File: config.mk
export PLATFORM = ihp-sg13g2
export DESIGN_NAME = grover_measure
export DESIGN_NICKNAME = d
export VERILOG_FILES = /design/src/rtl/grover_pkg.sv /design/src/rtl/lfsr16.sv /design/src/rtl/grover_measure.sv
export SDC_FILE = /design/constraint.sdc
export NUM_CORES = 1
export LEC_CHECK = 0
export BUFFER_PORTS_ARGS = -buffer_cell sg13g2_buf_4
export CORE_ASPECT_RATIO = 1.25
export CORE_MARGIN = 35
export CORE_UTILIZATION = 45
export CTS_CLUSTER_SIZE = 4
export DETAILED_ROUTE_END_ITERATION = 8
export PLACE_DENSITY = 0.68
export SYNTH_ARGS = -nofsm -noshare
export SYNTH_HDL_FRONTEND = slang
export SYNTH_SLANG_ARGS = --single-unit
File: constraint.sdc
create_clock -name clk -period 4.6 [get_ports clk]
set_input_delay 0.23 -clock clk [delete_from_list [all_inputs] [get_ports clk]]
set_output_delay 0.23 -clock clk [all_outputs]
set_load 0.005 [all_outputs]
File: src/rtl/grover_pkg.sv
// Shared definitions for the Grover measurement block: default sizes,
// the FSM state encoding and the 16-bit Galois LFSR step.
package grover_pkg;

  localparam int NUM_BIT        = 3;
  localparam int FIXEDPOINT_BIT = 8;
  localparam int NUM_SAMPLE     = 2 ** NUM_BIT;

  // Galois feedback mask for x^16 + x^14 + x^13 + x^11 + 1 (right-shifting form)
  localparam logic [15:0] LFSR_POLY         = 16'hB400;
  localparam logic [15:0] LFSR_SEED_DEFAULT = 16'hACE1;

  typedef enum logic [2:0] {
    IDLE,
    SQUARE,
    DRAW,
    SCAN,
    OUT
  } state_t;

  // One LFSR step: shift right, fold the feedback mask in when a one falls out.
  function automatic logic [15:0] lfsr_step(input logic [15:0] v);
    lfsr_step = {1'b0, v[15:1]} ^ (v[0] ? LFSR_POLY : 16'h0000);
  endfunction

endpackage

File: src/rtl/lfsr16.sv
// Free-running 16-bit Galois LFSR; advances on every clock, reloads the seed
// on reset. The seed must be nonzero or the sequence locks at zero.
module lfsr16 import grover_pkg::*; #(
  parameter logic [15:0] SEED = LFSR_SEED_DEFAULT
) (
  input  logic        clk,
  input  logic        rst,
  output logic [15:0] lfsr
);

  // Advance unconditionally so the draw value depends on when DRAW happens.
  always_ff @(posedge clk or negedge rst) begin
    if (!rst) lfsr <= SEED;
    else      lfsr <= lfsr_step(lfsr);
  end

endmodule

File: src/rtl/grover_measure.sv
// Grover measurement: samples a basis-state index with probability
// proportional to the squared amplitude. Amplitudes are captured, squared
// one per cycle into a cumulative table, a random threshold below the total
// is drawn from the LFSR, and the table is scanned for the first entry above
// it. Optional macro GROVER_MEAS_ARGMAX_EN adds an argmax_idx output.
module grover_measure #(
  parameter int          NUM_BIT        = grover_pkg::NUM_BIT,
  parameter int          FIXEDPOINT_BIT = grover_pkg::FIXEDPOINT_BIT,
  parameter logic [15:0] LFSR_SEED      = 16'hACE1
) (
  input  logic                                       clk,
  input  logic                                       rst,
  input  logic                                       start,
  input  logic                                       amp_valid,
  input  logic [(2**NUM_BIT)*FIXEDPOINT_BIT-1:0]     amp_in,
  output logic                                       meas_valid,
  input  logic                                       meas_ready,
  output logic [NUM_BIT-1:0]                         meas_idx,
  output logic [2*FIXEDPOINT_BIT-2:0]                meas_prob,
  output logic                                       zero_err,
  output logic                                       busy
`ifdef GROVER_MEAS_ARGMAX_EN
  ,
  output logic [NUM_BIT-1:0]                         argmax_idx
`endif
);

  localparam int NUM_SAMPLE = 2 ** NUM_BIT;

  import grover_pkg::*;

  // A square of an FP-bit signed value needs 2*FP-1 bits; summing NUM_SAMPLE
  // of them adds NUM_BIT bits, so the running sum can never overflow.
  localparam int SQW = 2 * FIXEDPOINT_BIT - 1;
  localparam int CW  = SQW + NUM_BIT;
  localparam logic [NUM_BIT-1:0] LAST_IDX = NUM_BIT'(NUM_SAMPLE - 1);

  state_t state_reg, state_next;

  logic signed [FIXEDPOINT_BIT-1:0] amp_in_arr [NUM_SAMPLE];
  logic signed [FIXEDPOINT_BIT-1:0] amp_reg    [NUM_SAMPLE];
  logic        [CW-1:0]             cum_reg    [NUM_SAMPLE];
  logic        [CW-1:0]             acc_reg;
  logic        [CW-1:0]             r_reg;
  logic        [NUM_BIT-1:0]        k_reg;
  logic        [15:0]               lfsr_val;

  logic [FIXEDPOINT_BIT-1:0] mag;
  logic [SQW-1:0]            mag_ext;
  logic [SQW-1:0]            sq_cur;
  logic [CW-1:0]             total;
  logic [CW-1:0]             r_next;
  logic                      hit;

  genvar gi;
  generate
    for (gi = 0; gi < NUM_SAMPLE; gi++) begin : g_unpack
      assign amp_in_arr[gi] = amp_in[gi*FIXEDPOINT_BIT +: FIXEDPOINT_BIT];
    end
  endgenerate

  lfsr16 #(
    .SEED (LFSR_SEED)
  ) u_lfsr (
    .clk  (clk),
    .rst  (rst),
    .lfsr (lfsr_val)
  );

  // Shared squarer on amp_reg[k_reg], plus draw threshold and scan compare.
  // The magnitude of -2^(FP-1) still fits in FP unsigned bits.
  always_comb begin
    mag     = amp_reg[k_reg][FIXEDPOINT_BIT-1] ? FIXEDPOINT_BIT'(-amp_reg[k_reg])
                                               : FIXEDPOINT_BIT'(amp_reg[k_reg]);
    mag_ext = SQW'(mag);
    sq_cur  = mag_ext * mag_ext;
    total   = cum_reg[NUM_SAMPLE-1];
    r_next  = CW'(({{CW{1'b0}}, lfsr_val} * {16'h0000, total}) >> 16);
    hit     = (r_reg < cum_reg[k_reg]);
  end

  // State register.
  always_ff @(posedge clk or negedge rst) begin
    if (!rst) state_reg <= IDLE;
    else      state_reg <= state_next;
  end

  // Next-state and handshake outputs.
  always_comb begin
    state_next = state_reg;
    meas_valid = 1'b0;
    busy       = 1'b1;
    case (state_reg)
      IDLE: begin
        busy = 1'b0;
        if (start && amp_valid) state_next = SQUARE;
      end
      SQUARE: if (k_reg == LAST_IDX) state_next = DRAW;
      DRAW:   state_next = (total == '0) ? OUT : SCAN;
      SCAN:   if (hit) state_next = OUT;
      OUT: begin
        meas_valid = 1'b1;
        if (meas_ready) state_next = IDLE;
      end
      default: state_next = IDLE;
    endcase
  end

  // Datapath: capture, cumulative squares, threshold draw, scan and result hold.
  always_ff @(posedge clk or negedge rst) begin
    if (!rst) begin
      for (int i = 0; i < NUM_SAMPLE; i++) begin
        amp_reg[i] <= '0;
        cum_reg[i] <= '0;
      end
      acc_reg   <= '0;
      r_reg     <= '0;
      k_reg     <= '0;
      meas_idx  <= '0;
      meas_prob <= '0;
      zero_err  <= 1'b0;
    end else begin
      case (state_reg)
        IDLE: begin
          if (start && amp_valid) begin
            for (int i = 0; i < NUM_SAMPLE; i++) amp_reg[i] <= amp_in_arr[i];
            acc_reg <= '0;
            k_reg   <= '0;
          end
        end
        SQUARE: begin
          cum_reg[k_reg] <= acc_reg + CW'(sq_cur);
          acc_reg        <= acc_reg + CW'(sq_cur);
          k_reg          <= k_reg + NUM_BIT'(1);
        end
        DRAW: begin
          r_reg <= r_next;
          k_reg <= '0;
          if (total == '0) begin
            meas_idx  <= '0;
            meas_prob <= '0;
            zero_err  <= 1'b1;
          end
        end
        SCAN: begin
          // r < total guarantees a hit no later than the last index.
          if (hit) begin
            meas_idx  <= k_reg;
            meas_prob <= sq_cur;
            zero_err  <= 1'b0;
          end else begin
            k_reg <= k_reg + NUM_BIT'(1);
          end
        end
        default: ;
      endcase
    end
  end

`ifdef GROVER_MEAS_ARGMAX_EN
  logic [SQW-1:0] max_reg;

  // Track the largest square while squaring; strict compare keeps the lowest index.
  always_ff @(posedge clk or negedge rst) begin
    if (!rst) begin
      max_reg    <= '0;
      argmax_idx <= '0;
    end else if (state_reg == IDLE && start && amp_valid) begin
      max_reg    <= '0;
      argmax_idx <= '0;
    end else if (state_reg == SQUARE && sq_cur > max_reg) begin
      max_reg    <= sq_cur;
      argmax_idx <= k_reg;
    end
  end
`endif

endmodule

==> flow_summary_export.csv, run 1 <==
group,metric,value,unit
status,status,"complete, but fails checks",
status,violations,"max-fanout violations",
cells_and_area,final_area,55800,µm²
cells_and_area,regArea,13940,µm²
routing,wl_metal4,5557,µm
die,die_width,369.4,µm
logic_synthesis,syn_inst,3770,
cells_and_area,antenna_cells,0,
logic_synthesis,synth_simple_gate_area_share,24.57,%
die,start_util,45.51,%
logic_synthesis,ys_warn_count,1,
routing,drt-metal2-wl,59710,µm
cells_and_area,multi_input_area,32160,µm²
global_routing,grt_pass1_vias,24621,
critical_path,critPathKind,"reg2reg",
cells_and_area,layout-drive-gt1-share,8.433,%
clock_tree,cts.path.max_buffers,3,
timing,slew_viol_final,0,
routing,via_per_inst,6.522,
routing,wl_metal3,41640,µm
global_routing,grt_use_total,8.169,%
timing,finalSetupViolations,0,
routing,ant_nets,0,
logic_synthesis,ys.flop_type,"dfrbpq_1",
global_routing,antenna_found_initial,1,
logic_synthesis,synth_comb_area_leader,"simple AND/OR/NAND/NOR gates",
clock_tree,cts-root-buf,"buf_16",
timing,clock.fmax,233.2,MHz
routing,drc,0,
cells_and_area,syn_to_final_growth,10.68,%
critical_path,slowest_delay,240,ps
timing,slew_headroom,77.43,%
clock_tree,clk_pin_slew,20,ps
die,ios,90,
timing,grt_setup_unrepaired,"yes",
logic_synthesis,syn_area,50410,µm²
die,rows,98,
logic_synthesis,postSynthAreaPerCell,13.37,µm²
logic_synthesis,synth_compound_area_share,17.28,%
clock_tree,cts-buffers-inserted,88,
logic_synthesis,yosys.area_share.xor_xnor,14.51,%
critical_path,crit_slowest_cell,"xnor2_1",
logic_synthesis,synth_fp_nets,3839,
timing,period_minus_slack,4288,ps
clock_tree,cts_tree,"done",
clock_tree,clk_latency,320,ps
clock_tree,cts_sinks,284,
routing,wire_per_inst,26.68,µm
global_routing,grt-ovfl-total,0,
die,die_area,164100,µm²
cells_and_area,nets,4070,
placement,dp_hpwl,85250,µm
clock_tree,h-tree-depth,4,
critical_path,crit_path_end_kind,"register",
global_routing,grt_max_degree,17,
logic_synthesis,synth.area.mux_share,7.195,%
cells_and_area,nFillCells,6500,
routing,num_vias,26142,
placement,placed_cell_area,50350,µm²
placement,globalplace.congestion,0.4879,
timing,timing.final.crit_share,93.22,%
critical_path,arrival,4480,ps
logic_synthesis,ys_types,42,
critical_path,start_kind,"register",
flow_run,drv.max_cap_violation_count,0,
critical_path,critPathRequiredTime,4790,ps
timing,hold_viol,0,
placement,io_buffers,88,
routing,firstDrtPassIters,5,
logic_synthesis,synth-seq-cells,284,
cells_and_area,layout_common_cells,"nand2_1 (579), o21ai_1 (453), xnor2_1 (380)",
timing,finClkSkew,11.73,ps
die,n_tap_cell,0,
timing,worst_pin_slew,566.0,ps
die,die_h,444.2,µm
routing,routed_wl,107000,µm
min_path,worstHoldPathType,"in2reg",
critical_path,worstPathMaxFanout,7,
timing,timing.setup.tns,0,ps
cells_and_area,final_common_cell,"nand2_1",
routing,drt-initial-drc-count,1517,
die,core,110800,µm²
cells_and_area,largest_register_ffs,126,
global_routing,grt_pass1_wl,163800,µm
logic_synthesis,ys_seq_area_share,27.60,%
timing,fanout_violations,1,
-- path summary, 6_finish.rpt --
check / startpoint / to / slack (ps) / cells past startpoint
worst max-delay path: u_lfsr.lfsr[7] / r_reg[16] / 310 / 29
worst min-delay path: meas_ready / state_reg[2] / 80 / 2
min in group asynchronous: rst / cum_reg[111] / 140 / 1
worst min register to register: u_lfsr.lfsr[2] / u_lfsr.lfsr[1] / 270 / 0
max in group asynchronous: rst / meas_prob[2] / 3040 / 7
worst max register to register: u_lfsr.lfsr[7] / r_reg[16] / 310 / 29
-- cell usage after synthesis, types with 10 or more instances --
library cell	instances	area, µm²
or4_1	10	145.2
nor2_1	223	1618
buf_1	248	1800
nor3_1	65	589.7
and3_1	15	190.5
nor4_1	16	174.2
buf_4	48	696.7
dfrbpq_1	284	13910
o21ai_1	453	4110
nor2b_2	10	127.0
nor2b_1	95	861.8
nand3_1	99	898.1
inv_1	73	397.4
a21o_1	100	1270
or3_1	23	292.1
a21oi_1	208	1887
mux2_1	118	2141
nand2b_1	108	979.8
buf_8	29	684.0
a22oi_1	66	716.0
nand4_1	43	468.1
a221oi_1	43	624.2
xor2_1	124	1800
and2_1	84	762.0
or2_1	67	607.8
xnor2_1	380	5516
buf_2	70	635.0
nand2_1	581	4217
nand3b_1	11	139.7
mux4_1	39	1486
-- worst max-delay path: cells and delay by family (launching register included) --
kind	cells	cell delay [ps]
AOI/OAI and AO/OA	10	1410
and+or+nand+nor	9	1020
xor gates and xnor gates	6	970
buffers and inverters	4	550
DFF	1	230
-- layer usage --
metal | track usage [%] | vias up | part of all wire [%]
Metal5 | 0 | - | 0.041
Metal4 | 0.1548 | 5 | 5.2
Metal3 | 11.59 | 780 | 39
Metal1 | - | 13391 | -
Metal2 | 21.98 | 11966 | 56
-- cells by family (layout without fill, tap and decap cells) --
group                     Yosys count  after routing
AOI/OAI and AO/OA                 877            877
xor gates and xnor gates          504            504
buffers and inverters             475            713
DFF                               284            284
muxes                             157            157
other                               1              1
and+or+nand+nor                  1472           1472
-- stage by stage --
step | setup slack, ps | hold slack [ps] | cells | utilization (%)
CTS | 30.10 | 34.54 | 3910 | 49.42
detailed placement | 111.7 | 275.3 | 3813 | 45.45
finish | 311.8 | 78.05 | 4008 | 50.37
global route | -37.90 | 29.38 | 4008 | 50.37
global placement | 169.7 | 270.0 | 3813 | 45.45
floorplan | 798.4 | 191.1 | 3770 | -
-- area by class of cell --
class / instances / share of cell area, %
multi-input combinational: 3010 / 57.64
inverter: 75 / 0.7381
tie: 1 / 0.01301
timing repair buffer: 541 / 8.737
clock buffer: 97 / 7.885
sequential: 284 / 24.99
-- repair_timing --
item / in CTS / in global routing
setup endpoints to repair: 0 / 42
gates resized for setup: 0 / 87
hold buffers: 0 / 0
endpoints found under the hold margin: 0 / 0
setup buffers: 0 / 98
Power of run 1 is not shown: default switching activity piles up to over one toggle a cycle in this logic, so the estimate is an artifact.
==> inputs of run 2 (changes only) <==
--- a/config.mk
+++ b/config.mk
@@ -8,10 +8,10 @@
 export BUFFER_PORTS_ARGS = -buffer_cell sg13g2_buf_4
 export CORE_ASPECT_RATIO = 1.25
 export CORE_MARGIN = 35
-export CORE_UTILIZATION = 45
+export CORE_UTILIZATION = 60
 export CTS_CLUSTER_SIZE = 4
 export DETAILED_ROUTE_END_ITERATION = 8
-export PLACE_DENSITY = 0.68
+export PLACE_DENSITY = 0.85
 export SYNTH_ARGS = -nofsm -noshare
 export SYNTH_HDL_FRONTEND = slang
 export SYNTH_SLANG_ARGS = --single-unit
==> flow_summary_export.csv, run 2 (synthesis gave the netlist of run 1 again) <==
group,metric,value,unit
status,status,"complete, but fails checks",
status,violations,"max-fanout violations",
clock_tree,cts_sinks,284,
min_path,worstHoldPathType,"in2reg",
die,rows,84,
global_routing,antenna_found_initial,0,
global_routing,grt_use_total,10.84,%
clock_tree,cts.path.max_buffers,3,
die,die_width,329.3,µm
routing,wl_metal3,39970,µm
critical_path,r2r_end,"r_reg[16]",
routing,wire_per_inst,28.33,µm
clock_tree,cts-root-buf,"buf_16",
timing,whs,71.44,ps
global_routing,grt_pass1_wl,169600,µm
timing,timing.final.crit_share,95.58,%
clock_tree,cts-buffers-inserted,88,
cells_and_area,antenna_cells,0,
die,core,82300,µm²
cells_and_area,nets,4068,
cells_and_area,syn_to_final_growth,10.79,%
timing,finClkSkew,10.13,ps
timing,fanout_violations,1,
cells_and_area,final_common_cell,"nand2_1",
timing,period_minus_slack,4397,ps
routing,drt-metal2-wl,59640,µm
flow_run,drv.max_cap_violation_count,0,
die,die_area,129800,µm²
cells_and_area,largest_register_ffs,126,
placement,io_buffers,88,
cells_and_area,layout-drive-gt1-share,8.512,%
min_path,hold_depth,2,
routing,firstDrtPassIters,5,
clock_tree,cts_hold_buf,0,
clock_tree,clk_pin_slew,20,ps
routing,drc,0,
cells_and_area,layout_common_cells,"nand2_1 (572), o21ai_1 (453), xnor2_1 (380)",
placement,globalplace.congestion,0.5158,
cells_and_area,multi_input_area,32190,µm²
routing,routed_wl,113500,µm
routing,num_vias,28084,
timing,finalSetupViolations,0,
timing,clock.fmax,227.4,MHz
critical_path,crit_slowest_cell,"or4_1",
timing,worst_pin_slew,551.7,ps
critical_path,crit_end,"r_reg[16]",
critical_path,critPathLaunch,"total[2]",
die,ios,90,
clock_tree,cts_tree,"done",
critical_path,crit_top_cell,"a221oi_1",
cells_and_area,regArea,13950,µm²
placement,dp_hpwl,83730,µm
critical_path,r2r_setup_slack,200,ps
critical_path,start_kind,"register",
die,die_h,394.1,µm
die,start_util,61.25,%
timing,grt_setup_unrepaired,"yes",
critical_path,crit_path_end_kind,"register",
cells_and_area,nFillCells,3836,
clock_tree,clk_latency,320,ps
global_routing,grt-ovfl-total,0,
timing,slew_viol_final,0,
critical_path,worstPathMaxFanout,8,
critical_path,slowest_delay,260,ps
routing,ant_nets,0,
timing,hold_viol,0,
routing,wl_metal4,13720,µm
critical_path,r2r_start,"total[2]",
routing,drt-initial-drc-count,2491,
global_routing,grt_pass1_vias,24587,
critical_path,critPathRequiredTime,4790,ps
global_routing,grt_max_degree,17,
timing,slew_headroom,78.00,%
critical_path,r2r_cells,28,
routing,via_per_inst,7.010,
clock_tree,h-tree-depth,4,
critical_path,critPathKind,"reg2reg",
die,n_tap_cell,0,
critical_path,arrival,4590,ps
run 2: cell count changes in the layout (fill, tap and decap cells not counted), sizes merged:
cell | before | now
buf | 638 | 636
run 2: cell type report:
| class | instances | area share (%) |
|---|---|---|
| flip-flops and latches | 284 | 24.97 |
| multi-input cells | 3010 | 57.64 |
| inverters | 75 | 0.7374 |
| repair buffers | 539 | 8.764 |
| clock buffers | 97 | 7.877 |
| tie cells | 1 | 0.01299 |
run 2: worst max-delay path: cells and delay by family (launching register included):
kind / cells / cell delay, ps
DFF: 1 / 230
AOI/OAI and AO/OA: 15 / 1980
buffers and inverters: 3 / 430
xor gates and xnor gates: 4 / 710
and+or+nand+nor: 6 / 910
run 2: worst min path at each step:
stage | startpoint | to | slack, ps
2_1_floorplan | u_lfsr.lfsr[0] | u_lfsr.lfsr[15] | 190
4_1_cts | meas_ready | state_reg[2] | 40
3_3_place_gp | u_lfsr.lfsr[7] | u_lfsr.lfsr[6] | 260
6_report | meas_ready | state_reg[2] | 70
5_1_grt | rst | cum_reg[26] | 40
3_5_place_dp | u_lfsr.lfsr[7] | u_lfsr.lfsr[6] | 260
run 2: stage by stage:
step                worst slack, ps  area (µm²)  std cells  utilization, %  setup TNS (ps)
global placement              105.3       50180       3793           60.97               0
CTS                           43.69       54630       3893           66.38               0
detailed placement           -48.96       50190       3794           60.98          -271.1
finish                        203.3       55850       4006           67.87               0
global route                 -128.9       55850       4006           67.87          -511.8
floorplan                     798.4       50410       3770               -               0
run 2: per-layer routing:
layer   global-route usage (%)  vias up  part of all wire, %
Metal5                 0.03166        -                 0.13
Metal4                   1.435       27                   12
Metal3                   13.54     1759                   35
Metal2                   30.17    12926                   53
Metal1                       -    13372                    -
run 2: timing repair:
action | CTS | global route
pin swaps | 1 | 102
gates resized for setup | 0 | 99
setup endpoints to repair | 13 | 52
setup buffers | 2 | 113
Power of run 2 is left out for the same reason.
==> inputs of run 3 (changes only) <==
--- a/config.mk
+++ b/config.mk
@@ -7,11 +7,11 @@
 export LEC_CHECK = 0
 export BUFFER_PORTS_ARGS = -buffer_cell sg13g2_buf_4
 export CORE_ASPECT_RATIO = 1.25
-export CORE_MARGIN = 35
 export CORE_UTILIZATION = 60
 export CTS_CLUSTER_SIZE = 4
 export DETAILED_ROUTE_END_ITERATION = 8
 export PLACE_DENSITY = 0.85
 export SYNTH_ARGS = -nofsm -noshare
 export SYNTH_HDL_FRONTEND = slang
+export SYNTH_HIERARCHICAL = 1
 export SYNTH_SLANG_ARGS = --single-unit
==> flow_summary_export.csv, run 3 <==
group,metric,value,unit
cells_and_area,largest_register_ffs,126,
timing,finalSetupViolations,0,
critical_path,r2r_end,"cum_reg[125]",
placement,globalplace.congestion,0.5180,
placement,place_ws,-60.55,ps
timing,worst_pin_slew,471.7,ps
clock_tree,cts_sinks,284,
timing,grt_setup_unrepaired,"yes",
cells_and_area,layout-drive-gt1-share,10.02,%
flow_run,drv.max_cap_violation_count,0,
global_routing,grt_use_total,13.18,%
global_routing,antenna_found_initial,0,
logic_synthesis,ys_types,41,
clock_tree,h-tree-depth,4,
logic_synthesis,ys_warn_count,4,
critical_path,critPathRequiredTime,4780,ps
placement,io_buffers,88,
routing,via_per_inst,7.014,
timing,slew_viol_final,0,
status,violations,"max-fanout violations",
cells_and_area,final_common_cell,"nand2_1",
logic_synthesis,postSynthAreaPerCell,13.37,µm²
routing,drc,0,
logic_synthesis,netlist_top_cells_area,"dfrbpq_1 (27%), xnor2_1 (11%), nand2_1 (9.2%), o21ai_1 (8.4%), mux2_1 (4.3%)",
routing,wire_per_inst,28.47,µm
clock_tree,cts.path.max_buffers,3,
die,n_tap_cell,0,
die,start_util,60.93,%
timing,hold_viol,0,
critical_path,r2r_cells,28,
die,die_width,295.4,µm
logic_synthesis,yosys-top-cells-count,"nand2_1 (646), o21ai_1 (473), xnor2_1 (396)",
routing,routed_wl,117700,µm
logic_synthesis,synth_most_common_cell,"nand2_1",
logic_synthesis,synth_fp_nets,3872,
critical_path,worstPathMaxFanout,8,
critical_path,path_delay_family,"compound AO/OA/AOI/OAI gates",
clock_tree,cts_hold_buf,0,
die,rows,85,
logic_synthesis,syn_area,50840,µm²
clock_tree,cts-buffers-inserted,88,
die,die_h,360.4,µm
logic_synthesis,syn_inst,3803,
die,core,83440,µm²
logic_synthesis,ys.flop_type,"dfrbpq_1",
timing,finalWorstSetupSlack,169.7,ps
timing,clock.fmax,225.7,MHz
routing,drt-metal2-wl,59090,µm
timing,slew_headroom,81.19,%
global_routing,grt_pass1_wl,171900,µm
timing,whs,103.4,ps
min_path,worstHoldPathType,"in2async",
critical_path,crit_slowest_cell,"a221oi_1",
critical_path,slowest_delay,280,ps
global_routing,grt-ovfl-total,0,
logic_synthesis,synth_top_area_share,27.37,%
critical_path,start_kind,"register",
critical_path,arrival,4610,ps
clock_tree,cts_tree,"done",
routing,drt-initial-drc-count,2620,
logic_synthesis,ys_seq_area_share,27.37,%
routing,firstDrtPassIters,5,
routing,num_vias,28987,
die,ios,90,
timing,period_minus_slack,4430,ps
routing,wl_metal4,15990,µm
cells_and_area,antenna_cells,0,
placement,dp_hpwl,80070,µm
logic_synthesis,yosysTopAreaCell,"dfrbpq_1",
timing,fanout_violations,1,
routing,wl_metal3,42500,µm
critical_path,critPathKind,"reg2reg",
routing,ant_nets,0,
critical_path,r2r_setup_slack,170,ps
cells_and_area,nets,4195,
global_routing,grt_pass1_vias,25432,
timing,finClkSkew,32.74,ps
clock_tree,clk_pin_slew,20,ps
timing,timing.setup.tns,0,ps
cells_and_area,syn_to_final_growth,11.78,%
logic_synthesis,synth-seq-cells,284,
global_routing,grt_max_degree,17,
cells_and_area,layout_common_cells,"nand2_1 (629), o21ai_1 (473), buf_1 (418)",
die,die_area,106500,µm²
critical_path,r2r_start,"k_reg[1]",
clock_tree,cts-root-buf,"buf_16",
timing,timing.final.crit_share,96.31,%
status,status,"complete, but fails checks",
clock_tree,clk_latency,330,ps
critical_path,crit_path_end_kind,"register",
critical_path,cp_num_buf_inv,3,
run 3: changes by cell type after synthesis, moves of 20 or more:
cell      change
a21o_1       -33
inv_1        +34
nand2_1      +65
nand2b_1     -63
and2_1       +20
buf_8        +30
or2_1        +32
nor2b_1      -51
o21ai_1      +20
run 3: layout make-up:
cell class | count | area [µm²]
Multi-Input combinational cell | 3012 | 31990
Fill cell | 3708 | 26610
Sequential cell | 284 | 13950
Timing Repair Buffer | 631 | 5884
Clock buffer | 97 | 4400
Inverter | 108 | 600.6
Tie cell | 1 | 7.258
run 3: kinds of logic after synthesis:
| logic type | after synthesis | synth area share (%) |
|---|---|---|
| simple gates | 1475 | 24.19 |
| xor+xnor | 524 | 14.96 |
| flops | 284 | 27.37 |
| mux | 154 | 6.792 |
| compound gates | 859 | 16.63 |
| buf+inv | 506 | 10.04 |
| other cells | 1 | 0.01428 |
run 3: worst max-delay path by stage:
stage / depth (start not counted) / slack [ps] / to / from
finish: 28 / 170 / cum_reg[125] / k_reg[1]
global route: 31 / -160 / r_reg[15] / total[2]
CTS: 29 / 20 / r_reg[15] / total[2]
detailed placement: 29 / -60 / r_reg[15] / total[8]
floorplan: 33 / 690 / total[17] / k_reg[1]
global placement: 29 / 90 / r_reg[15] / total[8]
run 3: stage by stage:
| step | std cells | utilization (%) | instance area, µm² |
|---|---|---|---|
| finish | 4133 | 68.11 | 56830 |
| global route | 4133 | 68.11 | 56830 |
| CTS | 3954 | 65.66 | 54790 |
| detailed placement | 3854 | 60.35 | 50360 |
| global placement | 3854 | 60.35 | 50360 |
| floorplan | 3803 | - | 50840 |
run 3: routing by layer:
metal / part of all wire, % / global-route usage, % / vias to the layer above
Metal1: - / - / 13613
Metal2: 50 / 35.79 / 13193
Metal3: 36 / 17.12 / 2151
Metal4: 14 / 1.979 / 30
Metal5: 0.093 / 0 / -
run 3: repair_timing:
action,in CTS,in global routing
setup buffers,3,180
setup endpoints to repair,3,62
resized for setup,1,170
pin swaps,3,176
Power of run 3 is left out for the same reason.
